--- src/rtl/mem_port_arbiter.sv ---
// Arbitrates NUM_PORTS requesters onto one memory read/write port, one grant per cycle.
// Fixed priority by default; define MEM_ARB_ROUND_ROBIN_EN for round-robin arbitration.
module mem_port_arbiter #(
    parameter int unsigned NUM_PORTS  = 2,
    parameter int unsigned ADDR_WIDTH = 11,
    parameter int unsigned DATA_WIDTH = 32
) (
    input  logic                                clk,
    input  logic                                rst_n,
    input  logic [NUM_PORTS-1:0]                req_valid,
    input  logic [NUM_PORTS-1:0]                req_wr,
    input  logic [NUM_PORTS*(ADDR_WIDTH-2)-1:0] req_addr,
    input  logic [NUM_PORTS*DATA_WIDTH-1:0]     req_wdata,
    output logic [NUM_PORTS-1:0]                req_ready,
    output logic [NUM_PORTS-1:0]                rsp_valid,
    output logic [DATA_WIDTH-1:0]               rsp_rdata,
    output logic [ADDR_WIDTH-3:0]               mem_raddr,
    output logic [ADDR_WIDTH-3:0]               mem_waddr,
    output logic                                mem_rden,
    output logic                                mem_wren,
    output logic [DATA_WIDTH-1:0]               mem_wdata,
    input  logic [DATA_WIDTH-1:0]               mem_rdata,
    output logic [31:0]                         contention_cnt
);

    localparam int unsigned AW = ADDR_WIDTH - 2;
    localparam int unsigned DW = DATA_WIDTH;

    logic [NUM_PORTS-1:0] grant;
    logic                 any_grant;
    logic                 found;
    logic                 sel_wr;
    logic [AW-1:0]        sel_addr;
    logic [DW-1:0]        sel_wdata;
    logic                 contended;

    logic [NUM_PORTS-1:0] rsp_valid_q;
    logic [DW-1:0]        rsp_rdata_q;
    logic [31:0]          cnt_q;

`ifdef MEM_ARB_ROUND_ROBIN_EN
    localparam int unsigned PW = (NUM_PORTS > 1) ? $clog2(NUM_PORTS) : 1;

    logic [PW-1:0] ptr_q;
    logic [PW-1:0] ptr_d;
    int            rot;

    // Walk ports in order ptr, ptr+1, ... (wrapping); the first valid one wins.
    always_comb begin
        grant = '0;
        ptr_d = ptr_q;
        found = 1'b0;
        rot   = 0;
        if (rst_n) begin
            for (int k = 0; k < int'(NUM_PORTS); k++) begin
                rot = int'(ptr_q) + k;
                if (rot >= int'(NUM_PORTS)) begin
                    rot = rot - int'(NUM_PORTS);
                end
                for (int i = 0; i < int'(NUM_PORTS); i++) begin
                    if (!found && (i == rot) && req_valid[i]) begin
                        found    = 1'b1;
                        grant[i] = 1'b1;
                        ptr_d    = (i == int'(NUM_PORTS) - 1) ? '0 : PW'(i + 1);
                    end
                end
            end
        end
    end

    always_ff @(posedge clk or negedge rst_n) begin
        if (!rst_n) begin
            ptr_q <= '0;
        end else begin
            ptr_q <= ptr_d;
        end
    end
`else
    // Lowest valid index wins.
    always_comb begin
        grant = '0;
        found = 1'b0;
        if (rst_n) begin
            for (int i = 0; i < int'(NUM_PORTS); i++) begin
                if (!found && req_valid[i]) begin
                    found    = 1'b1;
                    grant[i] = 1'b1;
                end
            end
        end
    end
`endif

    assign any_grant = |grant;
    assign req_ready = grant;

    // One-hot AND-OR mux: everything is zero when nothing is granted.
    always_comb begin
        sel_wr    = 1'b0;
        sel_addr  = '0;
        sel_wdata = '0;
        for (int i = 0; i < int'(NUM_PORTS); i++) begin
            sel_wr    = sel_wr    | (req_wr[i] & grant[i]);
            sel_addr  = sel_addr  | (req_addr[i*AW +: AW] & {AW{grant[i]}});
            sel_wdata = sel_wdata | (req_wdata[i*DW +: DW] & {DW{grant[i]}});
        end
    end

    assign mem_rden  = any_grant & ~sel_wr;
    assign mem_wren  = any_grant & sel_wr;
    assign mem_raddr = sel_addr & {AW{mem_rden}};
    assign mem_waddr = sel_addr & {AW{mem_wren}};
    assign mem_wdata = sel_wdata & {DW{mem_wren}};

    assign contended = ($countones(req_valid) > 1);

    always_ff @(posedge clk or negedge rst_n) begin
        if (!rst_n) begin
            rsp_valid_q <= '0;
            rsp_rdata_q <= '0;
            cnt_q       <= '0;
        end else begin
            rsp_valid_q <= grant;
            if (any_grant) begin
                rsp_rdata_q <= mem_rden ? mem_rdata : '0;
            end
            if (contended && (cnt_q != 32'hFFFF_FFFF)) begin
                cnt_q <= cnt_q + 32'd1;
            end
        end
    end

    assign rsp_valid      = rsp_valid_q;
    assign rsp_rdata      = rsp_rdata_q;
    assign contention_cnt = cnt_q;

endmodule

--- config.mk ---
export PLATFORM = ihp-sg13g2
export DESIGN_NAME = mem_port_arbiter
export DESIGN_NICKNAME = d
export VERILOG_FILES = /design/src/rtl/mem_port_arbiter.sv
export SDC_FILE = /design/constraint.sdc
export NUM_CORES = 1
export LEC_CHECK = 0
export BUFFER_PORTS_ARGS = -buffer_cell sg13g2_buf_2
export CORE_MARGIN = 25
export CORE_UTILIZATION = 41
export DETAILED_ROUTE_END_ITERATION = 8
export PLACE_DENSITY = 0.81
export RECOVER_POWER = 50
export SYNTH_ARGS = -nofsm -noshare
export SYNTH_HDL_FRONTEND = slang
export SYNTH_SLANG_ARGS = --single-unit
--- constraint.sdc ---
create_clock -name clk -period 1.2 [get_ports clk]
set_input_delay 0.18 -clock clk [delete_from_list [all_inputs] [get_ports clk]]
set_output_delay 0.18 -clock clk [all_outputs]
set_load 0.05 [all_outputs]
==> summary.txt <==
Status
  – Status: finished with violations
  – Failing checks: fanout limit, setup timing

Place
  – # port buffers: 239
  – DP Cell Count: 725
  – RD Place Congestion: 0.621
  – DPL Wire Length: 19000 um

Synthesis
  – Cell Area, Synth: 6380 um2
  – Top cell type by total area after synthesis: dfrbpq_1
  – Area contributors post-synth: dfrbpq_1 (51%), nand2_1 (8.6%), a22oi_1 (7.1%)
  – Synth unique cells: 25
  – Post-Syn Area per Cell: 15.5 um2
  – Mapped Cells: 412
  – Net Count, Synth: 532
  – Yosys warns: 1
  – Yosys top cell area share: 50.7%
  – Post-synthesis sequential area ratio: 50.7%
  – Flops & latches, synth: 66

Finish
  – Fin cells: 792
  – Footprint of the multi-input gates: 3230 um2
  – Share of layout cells above drive strength 1: 46.7%
  – Register area: 3270 um2
  – Commonest non-fill, non-tap cell in the layout: buf_2
  – Fin nets: 899
  – Most frequent cells in the layout: buf_2 (195), buf_1 (116), nand2_1 (74)
  – # diodes: 0
  – Area grow syn2layout: 70.5%
  – FILL cells: 632

Detailed routing
  – Via count: 4585
  – Routed length on Metal2: 12200 um
  – 1st-iter DRT viols: 260
  – Final ANT Viol Nets: 0
  – DRT Wirelength: 24900 um
  – First-pass DRT Iterations: 5
  – Drt drc: 0
  – DR WL/cell: 31.5 um
  – DR WL Metal3: 11400 um
  – Metal4 Routed Length: 1270 um
  – Avg Vias per Cell: 5.79

Min path
  – Min-Delay Path Class: primary input to flop
  – Hold path cells: 3
  – Hold endpoint: rsp_rdata[0]
  – HP Start: mem_rdata[0]

Critical path
  – Kind of critical path: flop to flop
  – RR Startpoint: contention_cnt[2]
  – Max incr delay on CP: 200 ps
  – Crit path required time: 1410 ps
  – Slowest CP cell: dfrbpq_2
  – CP Launch Type: flop
  – Setup crit end kind: flop
  – RR Endpoint: contention_cnt[15]
  – R2r setup slk: -110 ps
  – FF-to-FF path depth: 7
  – Crit-path cells: nand4_1, buf_2, or2_2, nor3_2, buf_1, nand3_1, xnor2_1
  – CP arrival: 1530 ps
  – CP max FO: 5

GRT
  – Pin count of the biggest net entering global routing: 17
  – Initial antenna violation count: 0
  – Vias in the first global route: 4348
  – GRT Total Usage: 9.99%
  – First-pass GRT wire length: 33500 um
  – Grt total ovfl: 0

CTS
  – Bufs on Longest Clock Path: 2
  – CTS root buffer: buf_4
  – CTS Buf Count: 17
  – H-tree levels: 4
  – Clk slew on worst S/H paths: 30 ps
  – Clock Latency Late Sink: 340 ps
  – CTS sink count: 66
  – CTS tree: built

Timing
  – Fmax: 761 MHz
  – Finish-stage setup viols: 80
  – Setup TNS: -3670 ps
  – Tmin final: 1310 ps
  – Max-slew headroom: 89.8%
  – Final hold violation count: 0
  – Worst-margin pin slew: 255 ps
  – Slack of the critical path: -115 ps
  – Final period utilization: 110%
  – Slew Limit Fails: 0
  – RSZ-0062 raised after global routing: yes
  – Max-fanout violation count: 1
  – Post-Route Skew: 7.63 ps
  – Hold WS: 17.7 ps

Pwr
  – Power density cells: 595 nW/um2
  – Leak: 362 nW
  – VDD IR max: 14600 uV

Floorplan
  – Std-Cell Rows: 32
  – CORE AREA: 15000 um2
  – Top-level I/O count: 240
  – Die width: 175 um
  – Tap cells: 0
  – Vert. Die Dim: 175 um
  – Initial Util: 42.6%
  – Die ar.: 30500 um2

Run
  – Max-cap viol count: 0
## synth_stat cells
cell type and n:
inv_1 10, or2_1 1, xor2_1 9, mux2_1 3, nand2b_1 3, nand2_1 76, xnor2_1 15, a21oi_1 1
nor2b_1 3, nor4_2 2, nand3_1 12, o21ai_1 39, nand4_1 15, and3_1 5, nor2_1 58, buf_2 3
and2_1 2, nor4_1 6, nor3_1 10, dfrbpq_1 66, a22oi_1 42, buf_1 27, or4_1 2, a21o_1 1
and4_1 1
## power breakdown
group / switching (mW) / total, mW / internal, mW
clock network: 0.661 / 1.71 / 1.05
logic: 0.916 / 1.39 / 0.470
registers: 0.114 / 3.37 / 3.26
total: 1.69 / 6.47 / 4.78
## state kept, by name, summed over array words and instances, names as in the netlist
| signal | flops |
|---|---|
| rsp_valid | 2 |
| contention_cnt | 32 |
| rsp_rdata | 32 |
## routing by layer
| layer | track usage [%] | vias up | share of wire [%] |
|---|---|---|---|
| Metal5 | 0 | - | 0 |
| Metal4 | 0.0290 | 0 | 5.1 |
| Metal3 | 16.5 | 216 | 46 |
| Metal2 | 24.2 | 2135 | 49 |
| Metal1 | - | 2234 | - |
## timing repair
item / 4_1_cts / 5_1_grt
setup buffers: 12 / 19
hold buffers: 0 / 6
hold endpoints to repair: 0 / 6
gates resized for setup: 60 / 52
pin swaps: 18 / 27
endpoints found under the setup margin: 71 / 83
## worst max path at each step
stage                            start                 end  slack [ps]  cells after the start
floorplan            contention_cnt[6]  contention_cnt[28]        -210                      5
global placement                 rst_n       mem_wdata[28]         -40                      8
detailed placement  contention_cnt[15]  contention_cnt[15]         -80                      6
CTS                  contention_cnt[9]  contention_cnt[15]         -40                      7
global route        contention_cnt[15]  contention_cnt[25]        -190                      6
finish               contention_cnt[2]  contention_cnt[15]        -110                      7
## through the flow
stage / setup WS (ps) / area, um2 / total power [mW] / utilization [%]
floorplan: -213 / 6630 / 4.11 / -
global placement: -40.0 / 9490 / 4.63 / 63.4
detailed placement: -81.3 / 9490 / 4.66 / 63.4
CTS: -35.4 / 10400 / 6.39 / 69.6
global route: -194 / 10900 / 6.68 / 72.6
finish: -115 / 10900 / 6.47 / 72.6
## layout make-up
type | instances | area share [%]
Sequential cell | 66 | 30.0
Inverter | 10 | 0.500
Clock buffer | 18 | 3.67
Multi-Input combinational cell | 306 | 29.7
Clock inverter | 14 | 0.701
Timing Repair Buffer | 378 | 35.4
## worst max-delay path: cells and delay by family (launching register included)
kind	cells	cell delay (ps)
xor+xnor	1	130
simple gates	4	600
flops	1	200
buf+inv	2	250
## kinds of logic after synthesis
| logic type | count (synthesis) | share of synthesized area (%) |
|---|---|---|
| buf+inv | 40 | 4.35 |
| flops | 66 | 50.7 |
| mux | 3 | 0.853 |
| simple gates | 196 | 25.6 |
| compound gates | 83 | 13.0 |
| xor+xnor | 24 | 5.46 |
(Power assumes the default switching activity.)
